**config.mk**
```make
export PLATFORM = ihp-sg13g2
export DESIGN_NAME = mux16_rr_arbiter_flat
export DESIGN_NICKNAME = d
export VERILOG_FILES = /design/src/rtl/mux16_pkg.sv /design/src/rtl/mux16_rr_arbiter_if.sv /design/src/rtl/mux16_rr_arbiter_pick.sv /design/src/rtl/mux16_rr_arbiter.sv /design/src/flat_wrapper.sv
export SDC_FILE = /design/constraint.sdc
export NUM_CORES = 1
export LEC_CHECK = 0
export BUFFER_PORTS_ARGS = -buffer_cell sg13g2_buf_1
export CAP_MARGIN = 10
export CORE_AREA = 18 18 266 269
export CTS_CLUSTER_SIZE = 4
export DETAILED_ROUTE_END_ITERATION = 10
export DIE_AREA = 0 0 284 287
export PLACE_DENSITY = 0.65
export SLEW_MARGIN = 5
export SYNTH_ARGS = -nofsm -noshare
export SYNTH_HDL_FRONTEND = slang
export SYNTH_SLANG_ARGS = --single-unit
```
**constraint.sdc**
```tcl
create_clock -name clk -period 8.33 [get_ports clk]
set_clock_uncertainty 0.05 [all_clocks]
set_input_delay 2.0825 -clock clk [delete_from_list [all_inputs] [get_ports clk]]
set_output_delay 2.0825 -clock clk [all_outputs]
set_load 0.01 [all_outputs]
```
**src/rtl/mux16_pkg.sv**
```systemverilog
// Shared constants, FSM state encoding and the word-extraction helper for the
// 16-way round-robin word arbiter.
package mux16_pkg;

    localparam int DATA_W   = 32;
    localparam int N_REQ    = 16;
    localparam int CARD_W   = 5;
    localparam int LOCK_MAX = 4;

    typedef enum logic {
        IDLE = 1'b0,
        HOLD = 1'b1
    } arb_state_e;

    // Requester 0 sits at the top of the packed bus, requester 15 at the bottom.
    function automatic logic [DATA_W-1:0] get_word(
        input logic [N_REQ*DATA_W-1:0] data,
        input logic [3:0]              idx
    );
        get_word = data[(N_REQ - 1 - int'(idx)) * DATA_W +: DATA_W];
    endfunction

endpackage

```
**src/rtl/mux16_rr_arbiter_if.sv**
```systemverilog
// Requester-side and consumer-side bus of the 16-way word arbiter.
// The req_lock lane exists only when MUX16_ARB_LOCK_EN is defined.
interface mux16_rr_arbiter_if;
    import mux16_pkg::*;

    logic [N_REQ-1:0]        req_valid;
    logic [N_REQ*DATA_W-1:0] req_data;
    logic [N_REQ-1:0]        req_ack;
    logic                    out_valid;
    logic                    out_ready;
    logic [DATA_W-1:0]       out_data;
    logic [CARD_W-1:0]       out_card;
    logic                    busy;
`ifdef MUX16_ARB_LOCK_EN
    logic [N_REQ-1:0]        req_lock;

    modport master (
        input  req_valid, req_data, req_lock, out_ready,
        output req_ack, out_valid, out_data, out_card, busy
    );
    modport slave (
        output req_valid, req_data, req_lock, out_ready,
        input  req_ack, out_valid, out_data, out_card, busy
    );
`else
    modport master (
        input  req_valid, req_data, out_ready,
        output req_ack, out_valid, out_data, out_card, busy
    );
    modport slave (
        output req_valid, req_data, out_ready,
        input  req_ack, out_valid, out_data, out_card, busy
    );
`endif
endinterface

```
**src/rtl/mux16_rr_arbiter_pick.sv**
```systemverilog
// rr_pick16: combinational rotating-priority search starting at ptr.
module rr_pick16
    import mux16_pkg::*;
(
    input  logic [N_REQ-1:0] req_valid,
    input  logic [3:0]       ptr,
    output logic [3:0]       grant_idx,
    output logic             any
);

    logic [3:0] idx_s;

    // Scan from the farthest slot back to ptr so the nearest valid slot wins last.
    always_comb begin
        grant_idx = 4'd0;
        idx_s     = 4'd0;
        for (int k = N_REQ - 1; k >= 0; k--) begin
            idx_s     = ptr + 4'(k);
            grant_idx = req_valid[idx_s] ? idx_s : grant_idx;
        end
        any = (req_valid != 16'h0000);
    end

endmodule

```
**src/rtl/mux16_rr_arbiter.sv**
```systemverilog
// Round-robin arbiter/sequencer for the shared 16-way 32-bit word selector.
// Optional sticky-lock regrant is enabled by defining MUX16_ARB_LOCK_EN.
module mux16_rr_arbiter
    import mux16_pkg::*;
(
    input logic                clk,
    input logic                rst_n,
    mux16_rr_arbiter_if.master bus
);

    arb_state_e          state_r;
    logic [3:0]          ptr_r;
    logic [N_REQ-1:0]    req_ack_r;
    logic                out_valid_r;
    logic [DATA_W-1:0]   out_data_r;
    logic [CARD_W-1:0]   out_card_r;
    logic                busy_r;

    logic [3:0]          grant_s;
    logic                any_s;
    logic [3:0]          sel_idx_s;
    logic                locked_s;

    rr_pick16 u_pick (
        .req_valid (bus.req_valid),
        .ptr       (ptr_r),
        .grant_idx (grant_s),
        .any       (any_s)
    );

`ifdef MUX16_ARB_LOCK_EN
    logic [2:0] lock_cnt_r;

    // A nonzero count means the held requester was locked when last granted.
    always_comb begin
        locked_s  = (lock_cnt_r != 3'd0) && (lock_cnt_r < 3'(LOCK_MAX))
                    && bus.req_valid[out_card_r[3:0]];
        sel_idx_s = locked_s ? out_card_r[3:0] : grant_s;
    end
`else
    // Pure round-robin: the picker's choice is always taken.
    always_comb begin
        locked_s  = 1'b0;
        sel_idx_s = grant_s;
    end
`endif

    // Two-state FSM with all outputs registered; HOLD never grants on its exit edge.
    always_ff @(posedge clk) begin
        if (!rst_n) begin
            state_r     <= IDLE;
            ptr_r       <= 4'd0;
            req_ack_r   <= 16'h0000;
            out_valid_r <= 1'b0;
            out_data_r  <= 32'h0000_0000;
            out_card_r  <= 5'd0;
            busy_r      <= 1'b0;
`ifdef MUX16_ARB_LOCK_EN
            lock_cnt_r  <= 3'd0;
`endif
        end else begin
            req_ack_r <= 16'h0000;
            case (state_r)
                IDLE: begin
                    if (any_s) begin
                        out_data_r           <= get_word(bus.req_data, sel_idx_s);
                        out_card_r           <= {1'b0, sel_idx_s};
                        out_valid_r          <= 1'b1;
                        busy_r               <= 1'b1;
                        req_ack_r[sel_idx_s] <= 1'b1;
                        state_r              <= HOLD;
                        if (!locked_s) begin
                            ptr_r <= grant_s + 4'd1;
                        end
`ifdef MUX16_ARB_LOCK_EN
                        if (locked_s) begin
                            lock_cnt_r <= lock_cnt_r + 3'd1;
                        end else begin
                            lock_cnt_r <= bus.req_lock[grant_s] ? 3'd1 : 3'd0;
                        end
`endif
                    end
                end
                HOLD: begin
                    if (bus.out_ready) begin
                        out_valid_r <= 1'b0;
                        busy_r      <= 1'b0;
                        state_r     <= IDLE;
                    end
                end
                default: begin
                    state_r     <= IDLE;
                    out_valid_r <= 1'b0;
                    busy_r      <= 1'b0;
                end
            endcase
        end
    end

    assign bus.req_ack   = req_ack_r;
    assign bus.out_valid = out_valid_r;
    assign bus.out_data  = out_data_r;
    assign bus.out_card  = out_card_r;
    assign bus.busy      = busy_r;

endmodule

```
**src/flat_wrapper.sv**
```systemverilog
// flat-port wrapper written by rule: the top's interface ports become plain ports
module mux16_rr_arbiter_flat import mux16_pkg::*;
  (clk, rst_n, bus_req_valid, bus_req_data, bus_out_ready, bus_req_ack, bus_out_valid, bus_out_data, bus_out_card, bus_busy);
  mux16_rr_arbiter_if bus_i ();
  input logic clk;
  input logic rst_n;
  input wire logic [$bits(bus_i.req_valid)-1:0] bus_req_valid;
  input wire logic [$bits(bus_i.req_data)-1:0] bus_req_data;
  input wire logic [$bits(bus_i.out_ready)-1:0] bus_out_ready;
  output wire logic [$bits(bus_i.req_ack)-1:0] bus_req_ack;
  output wire logic [$bits(bus_i.out_valid)-1:0] bus_out_valid;
  output wire logic [$bits(bus_i.out_data)-1:0] bus_out_data;
  output wire logic [$bits(bus_i.out_card)-1:0] bus_out_card;
  output wire logic [$bits(bus_i.busy)-1:0] bus_busy;
  assign bus_i.req_valid = bus_req_valid;
  assign bus_i.req_data = bus_req_data;
  assign bus_i.out_ready = bus_out_ready;
  assign bus_req_ack = bus_i.req_ack;
  assign bus_out_valid = bus_i.out_valid;
  assign bus_out_data = bus_i.out_data;
  assign bus_out_card = bus_i.out_card;
  assign bus_busy = bus_i.busy;
  mux16_rr_arbiter u_core (.clk(clk), .rst_n(rst_n), .bus(bus_i));
endmodule
```
Word level (Yosys, flattened, before mapping):

Cells that the tools add are included.

* bits in registers: 58
* latch bits: 0
* RAM bits: 0
* ROM bits: 0
* output and inout port bits: 55
* memories kept: 0

* add/sub/neg operators: 17
* multiply operators: 0
* div/mod/pow operators: 0
* $lt $le $gt $ge: 18
* eq/ne operators: 2
* shifts and indexed selects: 1
* multiplexer cells: 56
* bitwise operators: 3
* reductions and logical operators: 5

Operators by type and width (number)
* 512-bit by 32-bit variable part select with 32-bit output: 1
* 4-bit by 5-bit < comparator with 1-bit output, second input constant: 17
* 1-bit binary-select mux with 4-bit select: 16
* 4-bit 2-to-1 mux: 16
* 4-bit adder, second input constant: 8
* 1-bit 2-to-1 mux: 21
* 4-bit by 3-bit adder with 4-bit output, second input constant: 4
* 16-bit nonzero test: 1
* 4-bit by 1-bit adder with 4-bit output, second input constant: 2
* 4-bit by 2-bit adder with 4-bit output, second input constant: 2
* 4-bit by 4-bit subtractor with 5-bit output, first input constant: 1
* 1-bit demux with 4-bit select: 1
* 4-bit by 1-bit >= comparator with 1-bit output, second input constant: 1
* 1-bit case mux with 2 select lines: 2
* 2-bit AND reduction: 2
* 1-bit inverter: 3
* 3-bit OR reduction: 1
* 2-bit by 1-bit inequality test with 1-bit output, second input constant: 1
* 2-bit inequality test, second input constant: 1
* 1-bit logical AND: 1

Longest topological paths before layout:

Gate-level depths: netlist (run 1).

* depth in word-level cells: 23
* mapped depth: 22
* mapped depth without buffers: 12

Hierarchy:

A second synthesis (run 1) with hierarchy kept.

* cells, all modules: 982
* area, all modules: 16083.9 sq um

By module, submodules not included
* mux16_rr_arbiter: instances 1, cells each 712, area each 12419.0 sq um, seq. area each 2841.4 sq um
* rr_pick16: instances 1, cells each 270, area each 3664.8 sq um, seq. area each 0.0 sq um

Worst setup path before layout (run 1):

Ideal clock, no wire load.

* path type: input -> register
* from: input bus_req_valid[2]
* to: register u_core.out_data_r[28] (netlist: u_core.bus.out_data[28])
* setup time: 0.119 ns
* arrival time: 4.215 ns
* path slack: 3.946 ns
* stages on the path: 19
* path buffers: 7
* path through: buf_1 mux2_1 buf_2 mux4_1 buf_1 mux2_1 buf_2 or2_1 buf_2 or4_1 a221oi_1 nor4_2 nor2_1 buf_8 buf_8 mux4_1 a22oi_1 nand4_1 nor2b_1

* cells in the longest elaborated chain, start to end: 20
* elaborated cells between the ends (all ways): 52

Ends and longest elaborated chain
* start, declared: RTL line flat_wrapper.sv:7 `input wire logic [$bits(bus_i.req_valid)-1:0] bus_req_valid;`
* 1-bit binary-select mux with 4-bit select: RTL line mux16_rr_arbiter_pick.sv:19 `grant_idx = req_valid[idx_s] ? idx_s : grant_idx;`
* 1-bit 2-to-1 mux (not written as such): RTL line mux16_rr_arbiter_pick.sv:19
* 4-bit 2-to-1 mux (16 in a row): RTL line mux16_rr_arbiter_pick.sv:19
* 4-bit by 4-bit subtractor with 5-bit output: RTL line mux16_pkg.sv:20 `get_word = data[(N_REQ - 1 - int'(idx)) * DATA_W +: DATA_W];`
* 512-bit by 32-bit variable part select with 32-bit output: RTL line mux16_pkg.sv:20
* end signal, assigned: RTL line mux16_rr_arbiter.sv:66 `out_data_r <= get_word(bus.req_data, sel_idx_s);`
* end, declared: RTL line mux16_rr_arbiter.sv:15 `logic [DATA_W-1:0] out_data_r;`

Several ways; a longest one is shown, not always the timed one. The select of a mux whose other input is x is not followed.
A chain may end at the register's enable or synchronous reset.

Worst setup path after layout (run 1):

* from: input bus_req_valid[11]
* to: register u_core.out_data_r[28] (netlist: u_core.bus.out_data[28])

Same word-level chain as after synthesis.

==> results_dict.tcl, run 1 <==
set metrics [dict create \
    status "complete, but fails checks" \
    violations "max-fanout violations" \
    cts_root_buf "buf_8" \
    grt_usage_pct 12.28 \
    synth_warnings 1 \
    dieWidth_um 284 \
    ff2ff_path_depth 21 \
    maxSlewViolCount 0 \
    rsz0062_at_grt "no" \
    syn2layout_area_growth_pct 21.79 \
    clk_latency_ns 0.29 \
    clk_pin_slew_ns 0.03 \
    hold_path_startpoint "u_core.bus.out_valid$_SDFFE_PN0P_" \
    synth.top_cell.area_share_pct 17.09 \
    ys_seq_elements 58 \
    hpwl_um 70440 \
    drv_fanout 1 \
    h-tree-depth 4 \
    arrival_ns 5.59 \
    cts_resized 0 \
    holdPathEnd "u_core.bus.out_valid$_SDFFE_PN0P_" \
    syn_area_per_cell_um2 15.23 \
    fin_crit_sh_pct 65.67 \
    dieArea_um2 81510 \
    netlist_instances 1200 \
    rrSetupSlack_ns 3.32 \
    clock-sinks 58 \
    num_tap_cells 0 \
    cts_tree "done" \
    clock_path_buffers 2 \
    antenna_found_initial 1 \
    die_h_um 287 \
    nets 2346 \
    cts_setup_buffers 0 \
    routed_wl_um 79740 \
    hold_depth 2 \
    ys.flop_type "dfrbpq_1" \
    tns_ns 0 \
    yosysMostFrequentCell "o21ai_1" \
    hold_viol_final 0 \
    seq_area_frac_synth_pct 15.54 \
    rr_startpoint "u_core.ptr_r[1]$_SDFFE_PN0P_" \
    grt_max_degree 17 \
    cts_hold_buf 0 \
    cts_buffers 17 \
    placement.io_buffers 584 \
    drive_gt1_share_pct 1.924 \
    cp-end-kind "flop" \
    place_congestion 0.6597 \
    ys_types 40 \
    fillerInstances 4148 \
    synthTopCellsByArea "mux4_1, dfrbpq_1, mux2_1" \
    ant_nets 0 \
    hold_path_class "reg2reg" \
    synthTopCellsByCount "o21ai_1, mux2_1, a221oi_1, buf_2, mux4_1" \
    setup_viol 0 \
    timing_worst_setup_path_type "in2reg" \
    start_kind "primary input" \
    fmax_mhz 182.8 \
    grt_pass1_vias 13070 \
    worst_pin_slew_ns 0.6895 \
    drtIter0Drc 1269 \
    maxCapViolations 0 \
    start_util_pct 29.59 \
    rows 66 \
    viasPerCell 7.198 \
    pin_count 586 \
    vias 13090 \
    grt_pass1_wl_um 109300 \
    crit_path_start "bus_req_valid[11]" \
    core_um2 61790 \
    finalCriticalPeriod_ns 5.470 \
    drt_first_pass_iters 5 \
    worstReg2RegEnd "u_core.bus.out_data[20]$_SDFFE_PN0P_" \
    crit_required_ns 8.45 \
    max-slew-margin-rel_pct 72.50 \
    gr-total-overflow 0 \
    cp_max_fo 8 \
    diodes 0 \
    wl_per_cell_um 43.84 \
    netlist_area_um2 18280 \
    drc 0 \
    synth_top_cell_by_area "mux4_1" \
]
-- placed cells by master (no fill, tap or decap), types with 5 or more instances in the layout --
cell      instances
a21o_1           24
a21oi_1          34
a221oi_1         88
a22oi_1          62
and2_1           31
and3_1            5
and4_1            5
buf_1           738
buf_16           16
dfrbpq_1         58
inv_1            26
mux2_1          125
mux4_1           82
nand2_1          51
nand2_2           5
nand3_1          71
nand4_1          33
nor2_1           28
nor2b_1          35
nor3_1           28
nor4_1           15
o21ai_1         141
or2_1            10
or3_1             5
or4_1            11
tiehi            58
xnor2_1          12
-- metrics by stage --
stage	utilization [%]	cells	hold WS (ns)	instance area, µm²	setup slack [ns]
3_3_place_gp	34.77	1796	0.2673	21480	2.712
6_report	36.03	1819	0.2774	22270	2.860
2_1_floorplan	-	1257	0.2667	18700	3.946
4_1_cts	36.03	1819	0.2862	22270	2.919
5_1_grt	36.03	1819	0.3002	22270	2.663
3_5_place_dp	34.77	1796	0.2785	21480	2.610
-- cell families (layout without fill, tap and decap cells) --
kind of cell,count (synthesis),in the layout,synth area share (%)
muxes,207,207,29.50
DFF,58,58,15.54
AOI/OAI and AO/OA,350,350,21.10
xor gates and xnor gates,13,13,1.032
buffers and inverters,222,784,14.76
other,2,59,0.07941
and+or+nand+nor,348,348,17.99
-- cell type report --
| type | count | area, µm² | area share [%] |
|---|---|---|---|
| Multi-Input combinational cell | 918 | 12730 | 57.16 |
| Timing Repair Buffer | 738 | 5356 | 24.05 |
| Sequential cell | 58 | 2841 | 12.76 |
| Clock buffer | 17 | 749.3 | 3.365 |
| Tie cell | 59 | 428.2 | 1.923 |
| Inverter | 23 | 130.6 | 0.5867 |
| Clock inverter | 6 | 32.66 | 0.1467 |
-- registers in the layout (all words and copies together) (netlist names) --
register	count
u_core.bus.out_data	32
u_core.bus.req_ack	16
u_core.bus.out_card	4
u_core.ptr_r	4
u_core.bus.out_valid	1
u_core.state_r	1
-- worst max-delay path by stage --
stage,cells past startpoint,endpoint
global route,18,u_core.bus.out_data[28]$_SDFFE_PN0P_
detailed placement,17,u_core.bus.out_data[28]$_SDFFE_PN0P_
global placement,17,u_core.bus.out_data[28]$_SDFFE_PN0P_
CTS,17,u_core.bus.out_data[28]$_SDFFE_PN0P_
finish,17,u_core.bus.out_data[28]$_SDFFE_PN0P_
floorplan,19,u_core.bus.out_data[28]$_SDFFE_PN0P_
-- layer usage --
layer	vias up	GRT usage, %	wire length [µm]
Metal1	5918	-	-
Metal4	29	1.305	6597
Metal2	6391	28.38	35720
Metal3	755	20.41	37240
Metal5	-	0	181
-- critical path, stage by stage --
cell and delay, ns:
buf_1 0.06, buf_1 0.15, mux2_1 0.18, mux4_1 0.31, mux2_1 0.23, or2_1 0.16
or4_1 0.22, a221oi_1 0.17, nor4_2 0.15, nor2_1 0.44, buf_1 0.31, buf_1 0.25
buf_1 0.27, mux4_1 0.29, a22oi_1 0.09, nand4_1 0.13, nor2b_1 0.10
Power of run 1 is left out: the tool's default activity adds up to more than one toggle a clock period on the data nets, which glitch-free logic cannot reach.
==> run 2: changes to the inputs <==
- PLACE_DENSITY: 0.65 -> 0.67
- clock period: 8.33 -> 4.4 ns (I/O delays scaled with it)
==> results_dict.tcl, run 2 (synthesis results as in run 1) <==
set metrics [dict create \
    cts_buffers 17 \
    layout_common_cells "buf_1, o21ai_1, mux2_1, a221oi_1, mux4_1" \
    drc 0 \
    timing_worst_setup_path_type "in2reg" \
    cp-end-kind "flop" \
    hold_path_startpoint "u_core.bus.out_data[5]$_SDFFE_PN0P_" \
    rsz0062_at_grt "no" \
    holdWs_ns 0.2827 \
    dieArea_um2 81510 \
    cp_max_fo 8 \
    wl_per_cell_um 44.06 \
    die_h_um 287 \
    cts_hold_buf 0 \
    maxSlewViolCount 0 \
    ff2ff_path_depth 17 \
    dpl-instance-area_um2 21810 \
    fmax_mhz 255.8 \
    hpwl_um 71810 \
    slowest_stage "mux4_1" \
    max-slew-margin-rel_pct 80.07 \
    rrSetupSlack_ns 0.54 \
    gr-total-overflow 0 \
    worst_pin_slew_ns 0.4997 \
    ant_nets 0 \
    grt_usage_pct 12.54 \
    fin_area_um2 22600 \
    routed_wl_um 81430 \
    clock_path_buffers 2 \
    viasPerCell 7.128 \
    cts_resized 0 \
    drive_gt1_share_pct 3.411 \
    grt_pass1_vias 12940 \
    h-tree-depth 4 \
    cts_tree "done" \
    pin_count 586 \
    largest_reg_flops 32 \
    cp_top_family "buffers and inverters" \
    drt_first_pass_iters 5 \
    crit_path_start "bus_req_valid[11]" \
    violations "max-fanout violations" \
    cts_setup_buffers 0 \
    final_common_cell "buf_1" \
    hold_depth 2 \
    num_tap_cells 0 \
    finalCriticalPeriod_ns 3.910 \
    rr_startpoint "u_core.ptr_r[1]$_SDFFE_PN0P_" \
    maxCapViolations 0 \
    fin_crit_sh_pct 88.85 \
    hold_path_class "reg2reg" \
    setup_slack_ns 0.4905 \
    antenna_found_initial 3 \
    core_um2 61790 \
    drtIter0Drc 1425 \
    place_congestion 0.6431 \
    worstPathCellList "buf_1, buf_1, mux2_1, mux4_1, and2_1, a21oi_1, nor2_1, or4_1, nor4_2, buf_1, buf_1, buf_1, buf_1, o21ai_1, a221oi_1, o21ai_1, nand4_1, nor2b_1" \
    nets 2374 \
    path_buf_inv 6 \
    crit_required_ns 4.52 \
    critPathMostFrequentCell "buf_1" \
    cts_root_buf "buf_8" \
    arrival_ns 4.03 \
    hold_viol_final 0 \
    setup_viol 0 \
    holdPathEnd "u_core.bus.out_data[5]$_SDFFE_PN0P_" \
    dieWidth_um 284 \
    pre_cts_slack_ns 0.2450 \
    status "complete, but fails checks" \
    worstReg2RegEnd "u_core.bus.out_data[10]$_SDFFE_PN0P_" \
    grt_max_degree 17 \
    vias 13170 \
    grt_pass1_wl_um 111200 \
    start_util_pct 29.59 \
    clk_pin_slew_ns 0.03 \
    syn2layout_area_growth_pct 23.61 \
    drv_fanout 1 \
    start_kind "primary input" \
    clock-sinks 58 \
    clk_latency_ns 0.29 \
    rows 66 \
    tns_ns 0 \
    slowest_delay_ns 0.31 \
    placement.io_buffers 584 \
]
run 2: changes by cell type in the layout (fill, tap and decap cells not counted), sizes merged:
cell,delta
antennanp,+1
buf,+28
run 2: metal layers:
layer / GRT usage [%] / wire length (µm)
Metal5: 0 / 226
Metal4: 2.482 / 7973
Metal3: 20.59 / 37540
Metal2: 28.16 / 35690
run 2: area by class of cell:
| class | instances | area [µm²] |
|---|---|---|
| Sequential cell | 58 | 2841 |
| Clock buffer | 17 | 749.3 |
| Antenna cell | 1 | 5.443 |
| Tie cell | 59 | 428.2 |
| Fill cell | 4055 | 39190 |
| Timing Repair Buffer | 766 | 5683 |
| Multi-Input combinational cell | 918 | 12730 |
| Inverter | 23 | 130.6 |
| Clock inverter | 6 | 32.66 |
run 2: how the worst max path moves through the flow:
stage | cells past startpoint | end | slack (ns)
6_report | 18 | u_core.bus.out_data[5]$_SDFFE_PN0P_ | 0.49
3_3_place_gp | 18 | u_core.bus.out_data[5]$_SDFFE_PN0P_ | 0.30
5_1_grt | 17 | u_core.bus.out_data[10]$_SDFFE_PN0P_ | 0.27
3_5_place_dp | 18 | u_core.bus.out_data[5]$_SDFFE_PN0P_ | 0.24
4_1_cts | 18 | u_core.bus.out_data[5]$_SDFFE_PN0P_ | 0.55
2_1_floorplan | 19 | u_core.bus.out_data[28]$_SDFFE_PN0P_ | 1.0
run 2: worst register-to-register path, delay by kind of cell (launching register included):
kind,cells,stage delay (ns)
AO/OA/AOI/OAI,4,0.93
AND/OR/NAND/NOR,5,0.81
buffers and inverters,5,1.06
multiplexers,3,0.61
flip-flops,1,0.30
run 2: metrics by stage:
stage                     cells  utilization [%]
after global placement     1824            35.30
after global routing       1848            36.57
after detailed placement   1824            35.30
after CTS                  1847            36.56
final                      1848            36.57
after floorplan            1257                -
Power of run 2 is left out for the same reason.
==> run 3: changes to the inputs <==
- ABC_AREA: not set -> 1
- CORE_AREA: 18 18 266 269 -> 18 18 292 295
- DIE_AREA: 0 0 284 287 -> 0 0 310 313
- MAX_ROUTING_LAYER: not set -> Metal4
- PLACE_DENSITY: 0.67 -> 0.53
==> results_dict.tcl, run 3 <==
set metrics [dict create \
    cts_tree "done" \
    core_um2 75500 \
    drtIter0Drc 941 \
    drc 0 \
    rsz0062_at_grt "no" \
    fin_crit_sh_pct 86.05 \
    grt_pass1_wl_um 116100 \
    synth_mux_area_share_pct 0.1635 \
    drt_first_pass_iters 5 \
    metal3_length_um 36780 \
    synthTopCellsByCount "nand2_1, inv_1, nor3_1, nor2_2, nor2b_2" \
    layout_common_cells "buf_1, nand2_1, inv_1, nor3_1, nor2_2" \
    ff2ff_path_depth 35 \
    synth_comb_area_leader "simple AND/OR/NAND/NOR gates" \
    ys_types 36 \
    fin_util_pct 34.06 \
    pin_count 586 \
    fmax_mhz 264.1 \
    cts_setup_buffers 0 \
    syn2layout_area_growth_pct 15.85 \
    clk_pin_slew_ns 0.03 \
    drv_fanout 1 \
    synthTopCellsByArea "dfrbpq_1, nand2_1, nor2b_2" \
    rr_startpoint "u_core.ptr_r[2]$_SDFFE_PN0P_" \
    cts_resized 0 \
    rrSetupSlack_ns 0.74 \
    timing_worst_setup_path_type "in2reg" \
    final_common_cell "buf_1" \
    ys.flop_type "dfrbpq_1" \
    worst_pin_slew_ns 0.4037 \
    ant_nets 0 \
    synth.top_cell.area_share_pct 12.80 \
    syn_area_per_cell_um2 11.03 \
    cts_hold_buf 0 \
    cts_root_buf "buf_8" \
    clock_path_buffers 2 \
    h-tree-depth 4 \
    cp_max_fo 8 \
    maxCapViolations 0 \
    largest_reg_flops 32 \
    grt_pass1_vias 15010 \
    die_h_um 313 \
    worstReg2RegEnd "u_core.bus.out_data[30]$_SDFFE_PN0P_" \
    violations "max-fanout violations" \
    place_congestion 0.8109 \
    dpl-instance-area_um2 24940 \
    max-slew-margin-rel_pct 83.90 \
    synth-xor-area-share_pct 0.7192 \
    wl_per_cell_um 30.26 \
    setup_viol 0 \
    finalCriticalPeriod_ns 3.786 \
    yosysMostFrequentCell "nand2_1" \
    wl_metal2_um 42170 \
    start_kind "primary input" \
    gr-total-overflow 0 \
    dp_cells 2710 \
    drive_gt1_share_pct 18.04 \
    hold_path_class "reg2reg" \
    fin_area_um2 25720 \
    cp-end-kind "flop" \
    grt_max_degree 17 \
    synthSimpleGateAreaFrac_pct 59.87 \
    status "complete, but fails checks" \
    synth_compound_area_share_pct 3.931 \
    netlist_area_um2 22200 \
    seq_area_frac_synth_pct 12.80 \
    vias 14550 \
    cts_buffers 17 \
    dieArea_um2 97030 \
    maxSlewViolCount 0 \
    arrival_ns 3.92 \
    clock-sinks 58 \
    rows 73 \
    crit_required_ns 4.53 \
    dr_wl_metal4_um 3754 \
    dieWidth_um 310 \
    tns_ns 0 \
    ys_seq_elements 58 \
    slowest_delay_ns 0.19 \
    placement.io_buffers 584 \
    slowest_stage "buf_1" \
    critPathMostFrequentCell "nand2_2" \
    hpwl_um 74690 \
    hold_viol_final 0 \
    antenna_found_initial 0 \
    num_tap_cells 0 \
    crit_path_start "bus_req_valid[7]" \
    stdcell_count 2733 \
    synth_top_cell_by_area "dfrbpq_1" \
    synth_warnings 1 \
    clk_latency_ns 0.31 \
    routed_wl_um 82700 \
    diodes 0 \
    start_util_pct 29.40 \
    viasPerCell 5.322 \
    crit_end "u_core.bus.out_data[30]$_SDFFE_PN0P_" \
    netlist_instances 2012 \
    grt_usage_pct 14.99 \
    nets 3260 \
]
==> run 3: critical path, delay by kind of cell <==
kind	cells	cell delay [ns]
simple gates	29	1.74
buf+inv	7	0.94
compound gates	1	0.14
==> run 3: cell type report <==
type / instances / area (µm²)
inverter: 262 / 1491
clock buffer: 17 / 749.3
tie: 59 / 428.2
timing repair buffer: 784 / 5815
clock inverter: 6 / 32.66
sequential: 58 / 2841
multi-input combinational: 1547 / 14360
fill: 5442 / 49780
==> run 3: worst min-delay path by stage <==
stage,start,cells after the start,end
2_1_floorplan,u_core.state_r$_SDFF_PN0_,1,u_core.bus.out_valid$_SDFFE_PN0P_
3_3_place_gp,u_core.bus.out_card[0]$_SDFFE_PN0P_,2,u_core.bus.out_card[0]$_SDFFE_PN0P_
3_5_place_dp,u_core.bus.out_card[0]$_SDFFE_PN0P_,2,u_core.bus.out_card[0]$_SDFFE_PN0P_
4_1_cts,u_core.state_r$_SDFF_PN0_,1,u_core.bus.out_valid$_SDFFE_PN0P_
5_1_grt,u_core.state_r$_SDFF_PN0_,1,u_core.bus.out_valid$_SDFFE_PN0P_
6_report,u_core.state_r$_SDFF_PN0_,1,u_core.bus.out_valid$_SDFFE_PN0P_
==> run 3: metal layers <==
layer   vias to the layer above  track usage [%]  part of all wire [%]
Metal3                      395            17.34                    44
Metal1                     7565                -                     -
Metal4                        0           0.2996                   4.5
Metal2                     6585            26.69                    51
Metal5                        -                -                     0
==> run 3: cells by family after synthesis <==
kind of cell           after synthesis
AND/OR/NAND/NOR                   1442
buffers and inverters              405
AO/OA/AOI/OAI                       92
flip-flops                          58
XOR/XNOR                            11
multiplexers                         2
other                                2
==> run 3: stage by stage <==
| step | hold WS, ns | worst slack (ns) |
|---|---|---|
| 5_1_grt | 0.2740 | 0.3656 |
| 3_3_place_gp | 0.2532 | 0.3760 |
| 4_1_cts | 0.2612 | 0.6338 |
| 3_5_place_dp | 0.2529 | 0.3229 |
| 2_1_floorplan | 0.2323 | 1.280 |
| 6_report | 0.2570 | 0.6139 |
Power of run 3 is left out for the same reason.
